The PDK used here is IHP SG13G2 with a modified .lib file: the timing, capacitance and power values were changed, while the .lef, .gds and wire RC files are unchanged. All results below are for the modified .lib, and differ from what the original PDK gives.

$ cat src/rtl/arkanoid_pkg.sv
// Shared types and widths for the Arkanoid game logic.
// GAME_CTRL_PAUSE_EN adds the PAUSE state encoding.
package arkanoid_pkg;

    localparam int unsigned LIVES_W = 2;
    localparam int unsigned LEVEL_W = 3;

    typedef enum logic [2:0] {
        ST_IDLE  = 3'd0,
        ST_SERVE = 3'd1,
        ST_PLAY  = 3'd2,
        ST_DEAD  = 3'd3,
        ST_CLEAR = 3'd4,
`ifdef GAME_CTRL_PAUSE_EN
        ST_OVER  = 3'd5,
        ST_PAUSE = 3'd6
`else
        ST_OVER  = 3'd5
`endif
    } game_state_t;

endpackage

$ cat src/rtl/edge_detect.sv
// One-bit rising-edge detector with a registered one-cycle pulse output.
module edge_detect (
    input  logic clk,
    input  logic rst_n,
    input  logic din,
    output logic rise
);

    logic din_q;
    logic rise_q;
    logic rise_d;

    // Rise when the input is high and its registered copy is still low.
    always_comb begin
        rise_d = din & ~din_q;
    end

    // Registered copy of the input and the detected pulse.
    always_ff @(posedge clk or negedge rst_n) begin
        if (!rst_n) begin
            din_q  <= 1'b0;
            rise_q <= 1'b0;
        end else begin
            din_q  <= din;
            rise_q <= rise_d;
        end
    end

    assign rise = rise_q;

endmodule

$ cat src/rtl/game_ctrl.sv
// Arkanoid game sequencer: title, serve, play, death, stage-clear, game-over.
// GAME_CTRL_PAUSE_EN adds a PAUSE state toggled by start presses during play.
module game_ctrl
    import arkanoid_pkg::*;
#(
    parameter int unsigned LIVES       = 3,
    parameter int unsigned HOLD_FRAMES = 120
) (
    input  logic               clock,
    input  logic               reset,
    input  logic               frame_tick,
    input  logic               btn_start,
    input  logic               ball_lost,
    input  logic               blocks_clear,
    output logic               init,
    output logic               dead,
    output logic               run,
    output logic               serve,
    output logic [LIVES_W-1:0] lives,
    output logic [LEVEL_W-1:0] level
);

    localparam int unsigned CNT_W = $clog2(HOLD_FRAMES + 1);

    game_state_t        state_q, state_d;
    logic [CNT_W-1:0]   frame_cnt_q, frame_cnt_d;
    logic [LIVES_W-1:0] lives_q, lives_d;
    logic [LEVEL_W-1:0] level_q, level_d;
    logic               init_q, init_d;
    logic               dead_q, dead_d;
    logic               run_q, run_d;
    logic               serve_q, serve_d;
    logic               press;
    logic               hold_done;

    edge_detect u_start_edge (
        .clk   (clock),
        .rst_n (reset),
        .din   (btn_start),
        .rise  (press)
    );

    assign hold_done = frame_tick && (frame_cnt_q == CNT_W'(HOLD_FRAMES - 1));

    // Next state, counters and output decode of the next state.
    always_comb begin
        state_d     = state_q;
        frame_cnt_d = frame_cnt_q;
        lives_d     = lives_q;
        level_d     = level_q;

        unique case (state_q)
            ST_IDLE: begin
                if (press) begin
                    lives_d = LIVES_W'(LIVES);
                    level_d = '0;
                    state_d = ST_SERVE;
                end
            end
            ST_SERVE: begin
                if (press) state_d = ST_PLAY;
            end
            ST_PLAY: begin
                if (blocks_clear) begin
                    state_d = ST_CLEAR;
                end else if (ball_lost) begin
                    if (lives_q > LIVES_W'(1)) begin
                        lives_d = lives_q - LIVES_W'(1);
                        state_d = ST_DEAD;
                    end else begin
                        lives_d = '0;
                        state_d = ST_OVER;
                    end
                end
`ifdef GAME_CTRL_PAUSE_EN
                else if (press) begin
                    state_d = ST_PAUSE;
                end
`endif
            end
            ST_DEAD: begin
                if (hold_done) state_d = ST_SERVE;
            end
            ST_CLEAR: begin
                if (hold_done) begin
                    level_d = level_q + LEVEL_W'(1);
                    state_d = ST_SERVE;
                end
            end
            ST_OVER: begin
                if (press) state_d = ST_IDLE;
            end
`ifdef GAME_CTRL_PAUSE_EN
            ST_PAUSE: begin
                if (press) state_d = ST_PLAY;
            end
`endif
            default: state_d = ST_IDLE;
        endcase

        // Hold counter restarts on every state change; counts ticks only in DEAD/CLEAR.
        if (state_d != state_q) begin
            frame_cnt_d = '0;
        end else if (frame_tick && (state_q == ST_DEAD || state_q == ST_CLEAR)) begin
            frame_cnt_d = frame_cnt_q + CNT_W'(1);
        end

        init_d  = (state_d == ST_IDLE) || (state_d == ST_CLEAR);
        dead_d  = (state_d == ST_DEAD) || (state_d == ST_OVER);
        run_d   = (state_d == ST_PLAY);
        serve_d = (state_d == ST_SERVE) && (state_q != ST_SERVE);
    end

    // State, counters and registered outputs.
    always_ff @(posedge clock or negedge reset) begin
        if (!reset) begin
            state_q     <= ST_IDLE;
            frame_cnt_q <= '0;
            lives_q     <= LIVES_W'(LIVES);
            level_q     <= '0;
            init_q      <= 1'b1;
            dead_q      <= 1'b0;
            run_q       <= 1'b0;
            serve_q     <= 1'b0;
        end else begin
            state_q     <= state_d;
            frame_cnt_q <= frame_cnt_d;
            lives_q     <= lives_d;
            level_q     <= level_d;
            init_q      <= init_d;
            dead_q      <= dead_d;
            run_q       <= run_d;
            serve_q     <= serve_d;
        end
    end

    assign init  = init_q;
    assign dead  = dead_q;
    assign run   = run_q;
    assign serve = serve_q;
    assign lives = lives_q;
    assign level = level_q;

endmodule

$ cat config.mk
export PLATFORM = ihp-sg13g2
export DESIGN_NAME = game_ctrl
export DESIGN_NICKNAME = d
export VERILOG_FILES = /design/src/rtl/arkanoid_pkg.sv /design/src/rtl/edge_detect.sv /design/src/rtl/game_ctrl.sv
export SDC_FILE = /design/constraint.sdc
export NUM_CORES = 1
export LEC_CHECK = 0
export BUFFER_PORTS_ARGS = -buffer_cell sg13g2_buf_2
export CAP_MARGIN = 30
export CORE_ASPECT_RATIO = 1.1
export CORE_MARGIN = 24
export CORE_UTILIZATION = 50
export DETAILED_ROUTE_END_ITERATION = 6
export LIB_FILES = /design/modified/sg13g2_stdcell_typ_1p20V_25C.lib
export PLACE_DENSITY = 0.81
export SYNTH_ARGS = -nofsm -noshare
export SYNTH_HDL_FRONTEND = slang
export SYNTH_HIERARCHICAL = 1
export SYNTH_SLANG_ARGS = --single-unit
$ cat constraint.sdc
create_clock -name clock -period 2.32 [get_ports clock]
set_input_delay 0.232 -clock clock [delete_from_list [all_inputs] [get_ports clock]]
set_output_delay 0.232 -clock clock [all_outputs]
set_load 0.01 [all_outputs]
$ cat ihp-sg13g2_excerpts/config.mk
# From ihp-sg13g2/config.mk (excerpt)
# A value set with ?= is a default, which the design's own settings replace.
export DONT_USE_CELLS += \
sg13g2_lgcp_1 \
sg13g2_sighold \
sg13g2_slgcp_1 \
sg13g2_dfrbp_2
export IO_PLACER_V ?= Metal2
export IO_PLACER_H ?= Metal3
export CORE_MARGIN ?= 17.5
export PLACE_DENSITY ?= 0.65
export MIN_ROUTING_LAYER    ?= Metal2
export MAX_ROUTING_LAYER    ?= Metal5
$ cat ihp-sg13g2_excerpts/tech.lef
# From ihp-sg13g2/lef/sg13g2_tech.lef (excerpt)
LAYER Metal2
  TYPE ROUTING ;
  DIRECTION VERTICAL ;
  PITCH 0.48 ;
  WIDTH 0.20 ;
END Metal2
LAYER Metal3
  TYPE ROUTING ;
  DIRECTION HORIZONTAL ;
  PITCH 0.42 ;
  WIDTH 0.20 ;
END Metal3
LAYER Metal4
  TYPE ROUTING ;
  DIRECTION VERTICAL ;
  PITCH 0.48 ;
  WIDTH 0.20 ;
END Metal4
LAYER Metal5
  TYPE ROUTING ;
  DIRECTION HORIZONTAL ;
  PITCH 0.42 ;
  WIDTH 0.20 ;
END Metal5
# From ihp-sg13g2/lef/sg13g2_stdcell.lef (excerpt)
SITE CoreSite
  CLASS CORE ;
  SIZE 0.48 BY 3.78 ;
END CoreSite
$ cat ihp-sg13g2_excerpts/setRC.tcl
# From ihp-sg13g2/setRC.tcl (excerpt)
# Resistance in kohm and capacitance in pF, per um of wire. Final timing uses extracted values instead.
set_layer_rc -layer Metal2 -resistance 2.53519E-03 -capacitance 1.69121E-04
set_layer_rc -layer Metal3 -resistance 1.54329E-03 -capacitance 1.82832E-04
set_layer_rc -layer Metal4 -resistance 6.31424E-04 -capacitance 1.66454E-04
set_layer_rc -layer Metal5 -resistance 6.84051E-04 -capacitance 8.57431E-05
set_wire_rc -signal -resistance 2.07259E-03 -capacitance 1.73072E-04
set_wire_rc -clock -resistance 2.48603E-03 -capacitance 1.44812E-04
$ cat ihp-sg13g2_excerpts/modified/cells.lib
/* modified .lib: these are not the original PDK's values */
/* An excerpt, not the whole library; the values are the modified ones that the flow read. It holds,
   for a selection of cell families, the type with the most total area after synthesis (run 1). Some
   cells of the worst setup path after layout (run 1) are included. Delay tables are given for some
   arcs of that path, cut to the rows and columns near its slews and loads. Of an arc's conditions,
   only those that set its delay on the path are kept. Further tables are examples, with their first
   few index points only. Everything else is left out. */
/* /design/modified/sg13g2_stdcell_typ_1p20V_25C.lib (modified) */
library (sg13g2_stdcell_typ_1p20V_25C) {
  delay_model : table_lookup;
  capacitive_load_unit (1,pf);
  leakage_power_unit : "1pW";
  time_unit : "1ns";
  voltage_unit : "1V";
  input_threshold_pct_fall : 50;
  input_threshold_pct_rise : 50;
  nom_voltage : 1.2;
  output_threshold_pct_fall : 50;
  output_threshold_pct_rise : 50;
  slew_lower_threshold_pct_fall : 20;
  slew_lower_threshold_pct_rise : 20;
  slew_upper_threshold_pct_fall : 80;
  slew_upper_threshold_pct_rise : 80;
  power_lut_template (POWER_7x7ds1) {
    variable_1 : input_transition_time;
    variable_2 : total_output_net_capacitance;
  }
  lu_table_template (TIMING_DELAY_7x7ds1) {
    variable_1 : input_net_transition;
    variable_2 : total_output_net_capacitance;
  }
  power_lut_template (passive_POWER_7x1ds1) {
    variable_1 : input_transition_time;
  }
  cell (sg13g2_a221oi_1) {
    area : 14.5152;
    cell_leakage_power : 123.128;
    pin (Y) {
      direction : "output";
      function : "!((A1*A2)+(B1*B2)+C1)";
      timing () {
        related_pin : "A2";
        timing_sense : negative_unate;
        timing_type : combinational;
        when : "(A1 * B1 * !B2 * !C1)";
        cell_rise (TIMING_DELAY_7x7ds1) {
          index_1 ("0.174, 0.3294");
          index_2 ("0.001, 0.0234, 0.039");
          values ( \
            "0.181311, 0.399348, 0.546639", \
            "0.214243, 0.444627, 0.593643" \
          );
        }
      }
      internal_power () {
        related_pin : "C1";
        rise_power (POWER_7x7ds1) {
          index_1 ("0.0186, 0.0966");
          index_2 ("0.001, 0.0234, 0.039");
          values ( \
            "0.0040976, 0.00444115, 0.0044423", \
            "0.00394006, 0.00417839, 0.00421642" \
          );
        }
      }
    }
    pin (A1) {
      direction : "input";
      capacitance : 0.0024919;
    }
    pin (A2) {
      direction : "input";
      capacitance : 0.00252207;
    }
    pin (B1) {
      direction : "input";
      capacitance : 0.00245661;
    }
    pin (B2) {
      direction : "input";
      capacitance : 0.0025373;
    }
    pin (C1) {
      direction : "input";
      capacitance : 0.00239896;
    }
  }
  cell (sg13g2_and2_1) {
    area : 9.072;
    cell_leakage_power : 132.106;
    pin (X) {
      direction : "output";
      function : "(A*B)";
      timing () {
        related_pin : "A";
        timing_sense : positive_unate;
        timing_type : combinational;
        cell_rise (TIMING_DELAY_7x7ds1) {
          index_1 ("0.0186, 0.0966, 0.174");
          index_2 ("0.001, 0.0234");
          values ( \
            "0.0808829, 0.1648", \
            "0.120154, 0.205259", \
            "0.145925, 0.232038" \
          );
        }
      }
    }
    pin (A) {
      direction : "input";
      capacitance : 0.00239001;
    }
    pin (B) {
      direction : "input";
      capacitance : 0.00238395;
    }
  }
  cell (sg13g2_buf_1) {
    area : 7.2576;
    cell_leakage_power : 119.142;
    pin (X) {
      direction : "output";
      function : "A";
      timing () {
        related_pin : "A";
        timing_sense : positive_unate;
        timing_type : combinational;
        cell_fall (TIMING_DELAY_7x7ds1) {
          index_1 ("0.0966, 0.174");
          index_2 ("0.0234, 0.039");
          values ( \
            "0.136451, 0.170002", \
            "0.156925, 0.190581" \
          );
        }
      }
    }
    pin (A) {
      direction : "input";
      capacitance : 0.00271607;
    }
  }
  cell (sg13g2_dfrbpq_1) {
    area : 48.9888;
    cell_leakage_power : 602.409;
    pin (Q) {
      direction : "output";
      function : "IQ";
      timing () {
        related_pin : "CLK";
        timing_sense : non_unate;
        timing_type : rising_edge;
        cell_fall (TIMING_DELAY_7x7ds1) {
          index_1 ("0.0186, 0.0966, 0.174");
          index_2 ("0.0234, 0.039, 0.0648");
          values ( \
            "0.259306, 0.302226, 0.373065", \
            "0.306098, 0.349188, 0.419989", \
            "0.337413, 0.380456, 0.451235" \
          );
        }
      }
    }
    pin (CLK) {
      direction : "input";
      capacitance : 0.00351749;
      internal_power () {
        rise_power (passive_POWER_7x1ds1) {
          index_1 ("0.0186, 0.0966");
          values ( \
            "0.00983165, 0.00948784" \
          );
        }
      }
    }
    pin (D) {
      direction : "input";
      capacitance : 0.00180292;
    }
    pin (RESET_B) {
      direction : "input";
      capacitance : 0.00646006;
    }
    ff (IQ,IQN) {
      clear : "RESET_B'";
      clocked_on : "CLK";
      next_state : "D";
    }
  }
  cell (sg13g2_inv_1) {
    area : 5.4432;
    cell_leakage_power : 69.3035;
    pin (Y) {
      direction : "output";
      function : "!(A)";
      timing () {
        related_pin : "A";
        timing_sense : negative_unate;
        timing_type : combinational;
        cell_rise (TIMING_DELAY_7x7ds1) {
          index_1 ("0.0186, 0.0966");
          index_2 ("0.001, 0.0234");
          values ( \
            "0.0166574, 0.0687665", \
            "0.0322651, 0.103177" \
          );
        }
      }
    }
    pin (A) {
      direction : "input";
      capacitance : 0.00364166;
    }
  }
  cell (sg13g2_mux2_1) {
    area : 18.144;
    cell_leakage_power : 243.876;
    pin (X) {
      direction : "output";
      function : "(!S*A0)+(S*A1)";
      timing () {
        related_pin : "A0";
        timing_sense : positive_unate;
        timing_type : combinational;
        cell_rise (TIMING_DELAY_7x7ds1) {
          index_1 ("0.0186, 0.0966");
          index_2 ("0.001, 0.0234");
          values ( \
            "0.0785401, 0.148746", \
            "0.113845, 0.184382" \
          );
        }
      }
    }
    pin (A0) {
      direction : "input";
      capacitance : 0.00250249;
    }
    pin (A1) {
      direction : "input";
      capacitance : 0.00259615;
    }
    pin (S) {
      direction : "input";
      capacitance : 0.00454528;
    }
  }
  cell (sg13g2_nand2_1) {
    area : 7.2576;
    pin (Y) {
      direction : "output";
      function : "!(A*B)";
      timing () {
        related_pin : "A";
        timing_sense : negative_unate;
        timing_type : combinational;
        cell_fall (TIMING_DELAY_7x7ds1) {
          index_1 ("0.3294, 0.6408");
          index_2 ("0.0234, 0.039, 0.0648");
          values ( \
            "0.244297, 0.321187, 0.432716", \
            "0.322739, 0.420845, 0.555227" \
          );
        }
      }
    }
    pin (A) {
      direction : "input";
      capacitance : 0.00297251;
    }
    pin (B) {
      direction : "input";
      capacitance : 0.00306746;
    }
  }
  cell (sg13g2_nand2b_1) {
    area : 9.072;
    cell_leakage_power : 106.753;
    pin (Y) {
      direction : "output";
      function : "!(!A_N*B)";
    }
    pin (A_N) {
      direction : "input";
      capacitance : 0.00230945;
    }
    pin (B) {
      direction : "input";
      capacitance : 0.00311613;
    }
  }
  cell (sg13g2_nor2_1) {
    area : 7.2576;
    cell_leakage_power : 110.288;
    pin (Y) {
      direction : "output";
      function : "!(A+B)";
      timing () {
        related_pin : "A";
        timing_sense : negative_unate;
        timing_type : combinational;
        cell_rise (TIMING_DELAY_7x7ds1) {
          index_1 ("0.0186, 0.0966");
          index_2 ("0.001, 0.0234, 0.039");
          values ( \
            "0.0557907, 0.22998, 0.349386", \
            "0.0872621, 0.271373, 0.391181" \
          );
        }
      }
    }
    pin (A) {
      direction : "input";
      capacitance : 0.00282783;
    }
    pin (B) {
      direction : "input";
      capacitance : 0.00271473;
    }
  }
  cell (sg13g2_o21ai_1) {
    area : 9.072;
    cell_leakage_power : 136.771;
    pin (Y) {
      direction : "output";
      function : "!((A1+A2)*B1)";
      timing () {
        related_pin : "A2";
        timing_sense : negative_unate;
        timing_type : combinational;
        cell_rise (TIMING_DELAY_7x7ds1) {
          index_1 ("0.0186, 0.0966, 0.174");
          index_2 ("0.001, 0.0234, 0.039");
          values ( \
            "0.0789531, 0.292091, 0.437044", \
            "0.118661, 0.340189, 0.485617", \
            "0.146532, 0.387173, 0.533192" \
          );
        }
      }
      internal_power () {
        related_pin : "B1";
        rise_power (POWER_7x7ds1) {
          index_1 ("0.0186, 0.0966, 0.174");
          index_2 ("0.001, 0.0234, 0.039");
          values ( \
            "0.001519, 0.00197964, 0.0019728", \
            "0.00138144, 0.00176794, 0.00180289", \
            "0.00151444, 0.00163819, 0.00176049" \
          );
        }
      }
    }
    pin (A1) {
      direction : "input";
      capacitance : 0.00320297;
    }
    pin (A2) {
      direction : "input";
      capacitance : 0.00317357;
    }
    pin (B1) {
      direction : "input";
      capacitance : 0.00304915;
    }
  }
  cell (sg13g2_or3_1) {
    area : 12.7008;
    cell_leakage_power : 188.981;
    pin (X) {
      direction : "output";
      function : "(A+B+C)";
      timing () {
        related_pin : "A";
        timing_sense : positive_unate;
        timing_type : combinational;
        cell_rise (TIMING_DELAY_7x7ds1) {
          index_1 ("0.0186, 0.0966");
          index_2 ("0.001, 0.0234, 0.039");
          values ( \
            "0.0535818, 0.109724, 0.146003", \
            "0.0875169, 0.143986, 0.180232" \
          );
        }
      }
    }
    pin (A) {
      direction : "input";
      capacitance : 0.00300931;
    }
    pin (B) {
      direction : "input";
      capacitance : 0.00293205;
    }
    pin (C) {
      direction : "input";
      capacitance : 0.00278757;
    }
  }
}
# results with the modified .lib
# ---- Cells and area after synthesis (run 1), for the excerpt's cell types
# cell_type n area_um2
set synth_cells_by_type {}
lappend synth_cells_by_type {dfrbpq_1 21 1028.8}
lappend synth_cells_by_type {o21ai_1 18 163.3}
lappend synth_cells_by_type {a221oi_1 8 116.1}
lappend synth_cells_by_type {nand2b_1 8 72.6}
lappend synth_cells_by_type {nand2_1 9 65.3}
lappend synth_cells_by_type {inv_1 9 49.0}
lappend synth_cells_by_type {nor2_1 6 43.5}
lappend synth_cells_by_type {or3_1 3 38.1}
lappend synth_cells_by_type {and2_1 4 36.3}
lappend synth_cells_by_type {mux2_1 2 36.3}
lappend synth_cells_by_type {buf_1 3 21.8}
lappend synth_cells_by_type {{other types (16)} 41 453.6}
lappend synth_cells_by_type {total 132 2124.6}

# ---- Worst setup path after layout (run 1), arc by arc
# With extracted wires. A load is pins plus wire; the timer also models wire resistance, so a delay can differ from the table's value at that load.
dict set report layout_path_start {
  path_kind {register -> register}
  launch_clk_at_ns 0.1867
}
# cell_type pins edge_in_out wire_delay_in_ns input_slew_ns load_pF arc_delay_ns out_arrival_ns
set layout_path_arcs {}
lappend layout_path_arcs {dfrbpq_1 {CLK -> Q} {rise -> fall} 0.0000 0.0607 0.0308 0.3044 0.4911}
lappend layout_path_arcs {buf_1 {A -> X} {fall -> fall} 0.0003 0.1237 0.0280 0.1534 0.6449}
lappend layout_path_arcs {o21ai_1 {A2 -> Y} {fall -> rise} 0.0003 0.0896 0.0249 0.3497 0.9949}
lappend layout_path_arcs {nand2_1 {A -> Y} {rise -> fall} 0.0003 0.3649 0.0309 0.2910 1.2862}
lappend layout_path_arcs {a221oi_1 {A2 -> Y} {fall -> rise} 0.0010 0.2297 0.0043 0.2258 1.5130}
dict set report layout_path_end {
  t_arrival_ns 1.5131
  required_ns 2.3399
  path_slack_ns 0.8269
}

# results with the modified .lib
==> results.json, run 1 <==
{
  "synth_compound_area_frac": 0.192,
  "drv_fanout": 0,
  "place_hpwl_mm": 2.97,
  "synthMuxAreaShare": 0.0171,
  "grt_use_total": 0.0423,
  "drtIter0Drc": 86,
  "yosys_warnings": 4,
  "synth_comb_area_leader": "simple AND/OR/NAND/NOR gates",
  "ys_seq_area_frac": 0.484,
  "synth_area_um2": 2120,
  "synthTopCellsByArea": "dfrbpq_1 (48%), o21ai_1 (7.7%), a221oi_1 (5.5%)",
  "yosys.area.top_type": "dfrbpq_1",
  "drt-pass1-iter-count": 6,
  "synth-simple-area-share": 0.266,
  "fmax_mhz": 670,
  "leakage_nw": 109,
  "rsz0062_at_grt": "false",
  "tightestPinTransition_ps": 420,
  "numCtsBuffers": 5,
  "drv_slew": 0,
  "final_nets": 163,
  "syn_inst": 132,
  "combPwrFrac": 0.099,
  "power_frac_clock": 0.200,
  "route.metal4.wl_um": 97,
  "powerDensity_nw_per_um2": 311,
  "final_core_util": 0.587,
  "coreArea_um2": 3980,
  "yosysMostFrequentCell": "dfrbpq_1",
  "grt_pass1_wl_mm": 6.15,
  "fin_crit_ps": 1490,
  "portBuffers": 14,
  "timing.final.hold_violations": 0,
  "cts_setup_buffers": 0,
  "start_kind": "flop",
  "grt_pass1_vias": 1031,
  "cap_violations": 0,
  "yosysTopAreaCellShare": 0.484,
  "h-tree-depth": 2,
  "wl_metal2_mm": 2.20,
  "seqPwrFrac": 0.700,
  "drt-total-wl_mm": 3.85,
  "finalWeightedCongestion": 0.485,
  "yosys_most_used_dff": "dfrbpq_1",
  "clock_path_buffers": 2,
  "drcViolationCount": 0,
  "vias": 1058,
  "cts_root_buf": "buf_2",
  "drtAntennaViolNets": 0,
  "status": "finished clean",
  "cts_tree": "built",
  "wl_per_cell_um": 24.4,
  "ys_top_cells_by_count": "dfrbpq_1 (21), o21ai_1 (18), inv_1 (9), nand2_1 (9)",
  "die_area_um2": 12800,
  "nWellTaps": 0,
  "hp-class": "primary input to flop",
  "grt_max_degree": 9,
  "clkTransAtPathRegs_ps": 70,
  "synth_xor_area_frac": 0,
  "arrival_ps": 1510,
  "clock_skew_ps": 13.9,
  "min_period_over_period": 0.644,
  "grt_overflow": 0,
  "p_int_w": 0.000567,
  "clock-sinks": 21,
  "die_w_um": 110,
  "top_layer": "Metal4",
  "antenna_cells": 0,
  "required_ps": 2340,
  "clk_latency_ps": 200,
  "fin_hold_ws_ps": 126,
  "wl_metal3_mm": 1.55,
  "ir_drop_v": 0.00293,
  "rows": 17,
  "crit_type": "flop to flop",
  "cp_max_fo": 7,
  "io_pins": 15,
  "synth_cell_type_count": 27,
  "layout-drive-gt1-share": 0.152,
  "cts-hold-fix-buffers": 0,
  "post_cts_resized": 0,
  "antenna_found_initial": 0,
  "area_growth_pct": 9.91,
  "crit_path_end_kind": "flop",
  "vias_per_cell": 6.70,
  "switching_share": 0.219,
  "finalSetupViolations": 0,
  "start_util": 0.534,
  "place_area_um2": 2270,
  "finalPower_w": 0.000726,
  "setup_tns_ps": 0,
  "max-slew-margin-rel": 0.832,
  "die_h_um": 116,
  "avgSynthCellArea_um2": 16.1,
  "final_cell_area_um2": 2340,
  "ys_seq_elements": 21,
  "netSwitchingPower_w": 0.000159,
  "synth_nets": 138
}
-- cell families after synthesis --
| group | count (synthesis) |
|---|---|
| AOI/OAI and AO/OA | 38 |
| muxes | 2 |
| buffers and inverters | 13 |
| and+or+nand+nor | 58 |
| DFF | 21 |
-- through the flow --
stage	setup WS [ps]	instances
after detailed placement	870	150
after global routing	695	158
final	827	158
after global placement	927	150
after floorplan	1070	132
after CTS	853	158
-- worst paths after layout --
kind / startpoint / slack [ps] / to / depth (start not counted)
worst min-delay path: btn_start / 130 / u_start_edge/din_q$_DFF_PN0_ / 1
min in group asynchronous: reset / 290 / state_q[0]$_DFF_PN0_ / 1
worst max register to register: state_q[2]$_DFF_PN0_ / 830 / frame_cnt_q[3]$_DFFE_PN0P_ / 4
max in group asynchronous: reset / 1670 / u_start_edge/rise$_DFF_PN0_ / 2
worst max-delay path: state_q[2]$_DFF_PN0_ / 830 / frame_cnt_q[3]$_DFFE_PN0P_ / 4
worst min register to register: u_start_edge/din_q$_DFF_PN0_ / 320 / u_start_edge/rise$_DFF_PN0_ / 1
-- sequential cells by signal, summed over array words and instances, names as in the netlist --
name                flops
u_start_edge/din_q      1
run                     1
init                    1
frame_cnt_q             7
serve                   1
state_q                 3
lives                   2
u_start_edge/rise       1
dead                    1
level                   3
-- cell usage in the layout (no fill, tap or decap), drive strengths merged --
master,netlist,final
nand2b,8,8
and2,4,4
nor2b,5,5
a22oi,1,1
and3,2,2
nand3b,5,5
a21o,5,5
or4,1,1
nand2,9,9
nand4,2,2
a221oi,8,8
or2,3,3
nor3,3,3
buf,4,27
o21ai,18,18
inv,9,12
dfrbpq,21,21
or3,4,4
and4,1,1
nor2,6,6
a21oi,6,6
nand3,5,5
mux2,2,2
-- worst max-delay path: stages, from the launching register on --
cell and delay [ps]:
dfrbpq_1 300, buf_1 150, o21ai_1 350, nand2_1 290, a221oi_1 230
-- metal layers --
layer	GRT usage	up-vias
Metal1	-	538
Metal2	0.113	490
Metal3	0.0625	30
Metal4	0	0
Metal5	0	-
-- power by group through the flow --
stage	Clock, W	Combinational (W)	Sequential (W)
floorplan	0	0.0000524	0.000506
global placement	0	0.0000653	0.000512
detailed placement	0	0.0000717	0.000516
CTS	0.000148	0.0000720	0.000507
global route	0.000165	0.0000791	0.000513
finish	0.000145	0.0000722	0.000508
-- final cells by class --
type                    instances  area (um^2)
clock buffers                   5         45.4
fillers                       210         1640
flip-flops and latches         21         1030
clock inverters                 3         16.3
inverters                       9         49.0
multi-input cells              98         1010
repair buffers                 22          185
No activity file was read; power rests on OpenSTA's default activity.
==> run 2: changes to the inputs <==
Settings changed: ABC_AREA set to 1, CORE_ASPECT_RATIO 1.1 to unset, PLACE_DENSITY 0.81 to 0.84.
Clock period 2.32 ns to 1.3 ns, I/O delays scaled along.
# results with the modified .lib
==> run 2 against run 1 <==
Effect of this change:
- clock skew shrank 5.1 ps
- clock-buffer cell count did not move
- maximum frequency grew 25%
- clock power is 76% higher
- worst setup slack got worse by 720 ps
- cell count up 8.2%
- cell area fell by 1.7%
- via count fell by 8.9%
==> results.json, run 2 <==
{
  "die_area_um2": 12400,
  "finalWeightedCongestion": 0.478,
  "synth_nets": 146,
  "drtAntennaViolNets": 0,
  "grt_overflow": 0,
  "drv_fanout": 0,
  "synth_area_um2": 2000,
  "grt_pass1_vias": 910,
  "synthTopCellsByArea": "dfrbpq_1 (52%), nand2_1 (9.5%), inv_1 (8.7%)",
  "cap_violations": 0,
  "clock_path_buffers": 2,
  "min_period_over_period": 0.920,
  "yosysMostFrequentCell": "inv_1",
  "finalSetupViolations": 0,
  "wl_per_cell_um": 19.9,
  "vias": 964,
  "fin_cells": 171,
  "io_pins": 15,
  "die_w_um": 111,
  "final_cell_mix": "inv_1 (33), nand2_1 (23), buf_2 (19)",
  "cp_max_fo": 5,
  "h-tree-depth": 2,
  "vias_per_cell": 5.64,
  "numCtsBuffers": 5,
  "dpl.cell_count": 156,
  "rsz0062_at_grt": "true",
  "ys_top_cells_by_count": "inv_1 (32), nand2_1 (26), dfrbpq_1 (21), nand3_1 (11), nand2_2 (7)",
  "synth_cell_type_count": 23,
  "place_area_um2": 2140,
  "fmax_mhz": 836,
  "drt-pass1-iter-count": 4,
  "start_kind": "flop",
  "yosys.area.top_type": "dfrbpq_1",
  "yosys_most_used_dff": "dfrbpq_1",
  "antenna_cells": 0,
  "yosys_warnings": 4,
  "timing.final.hold_violations": 0,
  "status": "finished clean",
  "layout_commonest_cell": "inv_1",
  "drtIter0Drc": 74,
  "clkTransAtPathRegs_ps": 70,
  "start_util": 0.525,
  "final_nets": 176,
  "hp-class": "primary input to async pin",
  "crit_path_end_kind": "flop",
  "largest_register_ff_count": 7,
  "drv_slew": 0,
  "yosysTopAreaCellShare": 0.515,
  "fin_crit_ps": 1200,
  "nWellTaps": 0,
  "cts_tree": "built",
  "fill_cells": 197,
  "clock-sinks": 21,
  "portBuffers": 14,
  "avgSynthCellArea_um2": 14.3,
  "max-slew-margin-rel": 0.899,
  "rows": 16,
  "tightestPinTransition_ps": 254,
  "multi_input_area_um2": 749,
  "crit_type": "flop to flop",
  "required_ps": 1360,
  "regArea_um2": 1040,
  "fin_ws_ps": 104,
  "post-place-ws_ps": 80.0,
  "syn_inst": 140,
  "ys_seq_elements": 21,
  "clock_skew_ps": 8.81,
  "leakage_nw": 102,
  "drcViolationCount": 0,
  "place_hpwl_mm": 2.59,
  "finalPower_w": 0.00186,
  "area_growth_pct": 15.0,
  "grt_max_degree": 9,
  "coreArea_um2": 3800,
  "powerDensity_nw_per_um2": 810,
  "ys_seq_area_frac": 0.515,
  "top_register": "frame_cnt_q",
  "cts_root_buf": "buf_2",
  "layout-drive-gt1-share": 0.304,
  "arrival_ps": 1260,
  "clk_latency_ps": 210,
  "antenna_found_initial": 0,
  "final_cell_area_um2": 2300,
  "grt_use_total": 0.0406,
  "drt-total-wl_mm": 3.41,
  "grt_pass1_wl_mm": 5.39,
  "ir_drop_v": 0.00961,
  "die_h_um": 111
}
-- run 2: critical path, stage by stage (launching register included) --
cell and delay [ps]:
dfrbpq_2 270, nand2_2 70, nor2_2 110, nand2_2 90, nand2_1 50, nand2_1 70, nand2_2 60, inv_2 30
nand3_1 40, buf_4 110, nand4_1 110, inv_1 40
-- run 2: metrics by stage --
stage                      util  setup TNS, ps  hold slack (ps)
after floorplan               -              0              170
after global placement    0.562              0              240
after detailed placement  0.562              0              242
after CTS                 0.578              0             6.56
after global routing      0.604          -49.0              172
final                     0.604              0              193
-- run 2: area by class of cell --
type,instances,share of cell area
inverters,39,0.103
flip-flops and latches,21,0.453
multi-input cells,80,0.326
clock inverters,3,0.00711
repair buffers,23,0.0909
clock buffers,5,0.0198
-- run 2: routing by layer --
| metal | part of all wire | vias to the layer above | track usage | wire (um) |
|---|---|---|---|---|
| Metal5 | 0 | - | 0 | 0 |
| Metal4 | 0.053 | 0 | 0 | 180 |
| Metal3 | 0.39 | 34 | 0.0588 | 1340 |
| Metal2 | 0.56 | 426 | 0.110 | 1890 |
| Metal1 | - | 504 | - | - |
-- run 2: worst paths after layout --
| check | startpoint | endpoint | slack [ps] | cells past startpoint |
|---|---|---|---|---|
| worst max-delay path | frame_cnt_q[4]$_DFFE_PN0P_ | frame_cnt_q[5]$_DFFE_PN0P_ | 100 | 11 |
| worst min-delay path | reset | frame_cnt_q[4]$_DFFE_PN0P_ | 190 | 1 |
| worst max register to register | frame_cnt_q[4]$_DFFE_PN0P_ | frame_cnt_q[5]$_DFFE_PN0P_ | 100 | 11 |
| worst min register to register | u_start_edge/din_q$_DFF_PN0_ | u_start_edge/rise$_DFF_PN0_ | 350 | 3 |
| max in group asynchronous | reset | run$_DFF_PN0_ | 770 | 2 |
| min in group clock | blocks_clear | state_q[2]$_DFF_PN0_ | 240 | 4 |
-- run 2: where the power goes --
part / switching, W / internal, W
logic: 0.000373 / 0.000220
registers: 0.0000663 / 0.000945
clock network: 0.000161 / 0.0000940
-- run 2: logic make-up after synthesis --
logic type / count (synthesis) / synth area share
simple gates: 66 / 0.294
buf+inv: 39 / 0.116
flops: 21 / 0.515
compound gates: 13 / 0.0673
xor+xnor: 1 / 0.00727
-- run 2: what timing repair did --
item	CTS	global route
endpoints found under the setup margin	0	9
resized for setup	0	12
setup buffers	0	6
endpoints found under the hold margin	0	1
hold buffers	0	1
==> run 3: changes to the inputs <==
Settings changed: PLACE_DENSITY 0.84 to 0.81.
Clock period 1.3 ns to 1.39 ns, I/O delays scaled along.
# results with the modified .lib
==> run 3 against run 2 <==
Effect of this change:
- largest power group unchanged
- non-clock buffer count shrank 7
- cell area down 4.1%
- sequential share of layout area grew 1.5 points
- hold slack worse by 150 ps
- combinational power decreased by 17%
- flip-flop and latch count is the same
- worst setup slack better by 50 ps
- power decreased by 10%
- global-route usage about the same
- clock-buffer cell count is the same
- critical path type unchanged
==> results.json, run 3 (synthesis results as in run 2) <==
{
  "status": "finished clean",
  "clock-sinks": 21,
  "largest_register_ff_count": 7,
  "place_hpwl_mm": 2.69,
  "regArea_um2": 1030,
  "post-place-ws_ps": 171,
  "drcViolationCount": 0,
  "drtAntennaViolNets": 0,
  "cp_max_fo": 6,
  "required_ps": 1450,
  "hp-class": "primary input to flop",
  "ir_drop_v": 0.00580,
  "grt_pass1_vias": 903,
  "final_cell_mix": "inv_1 (35), nand2_1 (26), dfrbpq_1 (20)",
  "top_register": "frame_cnt_q",
  "fin_crit_ps": 1240,
  "wl_metal2_mm": 1.87,
  "grt_overflow": 0,
  "coreArea_um2": 3800,
  "wl_metal3_mm": 1.22,
  "vias": 911,
  "min_period_over_period": 0.889,
  "die_w_um": 111,
  "cts_tree": "built",
  "drv_fanout": 0,
  "vias_per_cell": 5.55,
  "crit_family": "simple AND/OR/NAND/NOR gates",
  "critical-path-slowest-cell": "dfrbpq_1",
  "final_nets": 169,
  "cts-hold-fix-buffers": 0,
  "arrival_ps": 1300,
  "max-slew-margin-rel": 0.903,
  "drt-total-wl_mm": 3.24,
  "leakage_nw": 103,
  "powerDensity_nw_per_um2": 759,
  "cts_setup_buffers": 0,
  "rsz0062_at_grt": "false",
  "drt-pass1-iter-count": 4,
  "route.metal4.wl_um": 152,
  "ff2ff_setup_slack_ps": 150,
  "grt_max_degree": 9,
  "antenna_found_initial": 0,
  "clock_skew_ps": 7.70,
  "h-tree-depth": 2,
  "die_h_um": 111,
  "finalSetupViolations": 0,
  "layout_commonest_cell": "inv_1",
  "grt_pass1_wl_mm": 5.43,
  "max_stage_delay_ps": 310,
  "fmax_mhz": 809,
  "antenna_cells": 0,
  "start_kind": "flop",
  "numCtsBuffers": 5,
  "fin_ws_ps": 154,
  "wl_per_cell_um": 19.7,
  "tightestPinTransition_ps": 242,
  "die_area_um2": 12400,
  "multi_input_area_um2": 735,
  "crit_path_end_kind": "flop",
  "start_util": 0.525,
  "timing.final.hold_violations": 0,
  "drv_slew": 0,
  "clk_latency_ps": 200,
  "rows": 16,
  "setup_tns_ps": 0,
  "fill_cells": 210,
  "cts_root_buf": "buf_2",
  "layout-drive-gt1-share": 0.244,
  "clock_path_buffers": 2,
  "io_pins": 15,
  "path_buf_inv": 5,
  "crit_type": "flop to flop",
  "cap_violations": 0,
  "clkTransAtPathRegs_ps": 80,
  "area_growth_pct": 10.3,
  "nWellTaps": 0,
  "grt_use_total": 0.0403,
  "drtIter0Drc": 87,
  "portBuffers": 14,
  "crit_chain": "inv_4 > nand3_1 > inv_1 > nand2b_1 > nand3_1 > inv_1 > nand2_1 > nand2_1 > nand2_1 > inv_1 > nand4_1 > inv_1",
  "finalWeightedCongestion": 0.486,
  "crit_top_cell": "inv_1"
}
==> run 3: layer usage <==
| layer | global-route usage | vias up | share of wire |
|---|---|---|---|
| Metal5 | 0 | - | 0 |
| Metal4 | 0 | 0 | 0.047 |
| Metal3 | 0.0523 | 38 | 0.38 |
| Metal2 | 0.117 | 384 | 0.58 |
| Metal1 | - | 489 | - |
==> run 3: path summary, 6_finish.rpt <==
kind	startpoint	end	cells after the start
max	state_q[2]$_DFF_PN0_	frame_cnt_q[0]$_DFFE_PN0P_	12
min	btn_start	u_start_edge/din_q$_DFF_PN0_	1
max reg2reg	state_q[2]$_DFF_PN0_	frame_cnt_q[0]$_DFFE_PN0P_	12
min reg2reg	u_start_edge/din_q$_DFF_PN0_	u_start_edge/rise$_DFF_PN0_	3
max in group asynchronous	reset	u_start_edge/rise$_DFF_PN0_	2
min in group asynchronous	reset	frame_cnt_q[4]$_DFFE_PN0P_	1
==> run 3: area by class of cell <==
class                      instances  area share
timing repair buffer              16      0.0643
inverter                          39       0.106
multi-input combinational         80       0.334
sequential                        21       0.468
clock buffer                       5      0.0206
clock inverter                     3     0.00742
==> run 3: what timing repair did <==
item                                    4_1_cts  5_1_grt
gates resized for setup                       0        1
endpoints found under the setup margin        0        5
endpoints found under the hold margin         0        0
==> run 3: metrics by stage <==
step / utilization / std cells / total power (W) / hold WS (ps) / area (um^2)
floorplan: - / 140 / 0.00127 / 179 / 2000
global route: 0.579 / 164 / 0.00179 / 14.9 / 2200
CTS: 0.578 / 164 / 0.00168 / 32.8 / 2200
global placement: 0.562 / 156 / 0.00142 / 250 / 2140
finish: 0.579 / 164 / 0.00167 / 38.4 / 2200
detailed placement: 0.562 / 156 / 0.00144 / 251 / 2140
==> run 3: worst reg2reg max path: stages, from the launching register on <==
cell      delay (ps)
dfrbpq_1         310
inv_4             50
nand3_1           60
inv_1             50
nand2b_1          60
nand3_1           70
inv_1             50
nand2_1           60
nand2_1           40
nand2_1           80
inv_1            100
nand4_1          130
inv_1             40
==> run 3: power breakdown <==
group	internal, W	switching [W]
registers	0.000878	0.0000608
logic	0.000170	0.000321
clock network	0.0000881	0.000153
total	0.00114	0.000534
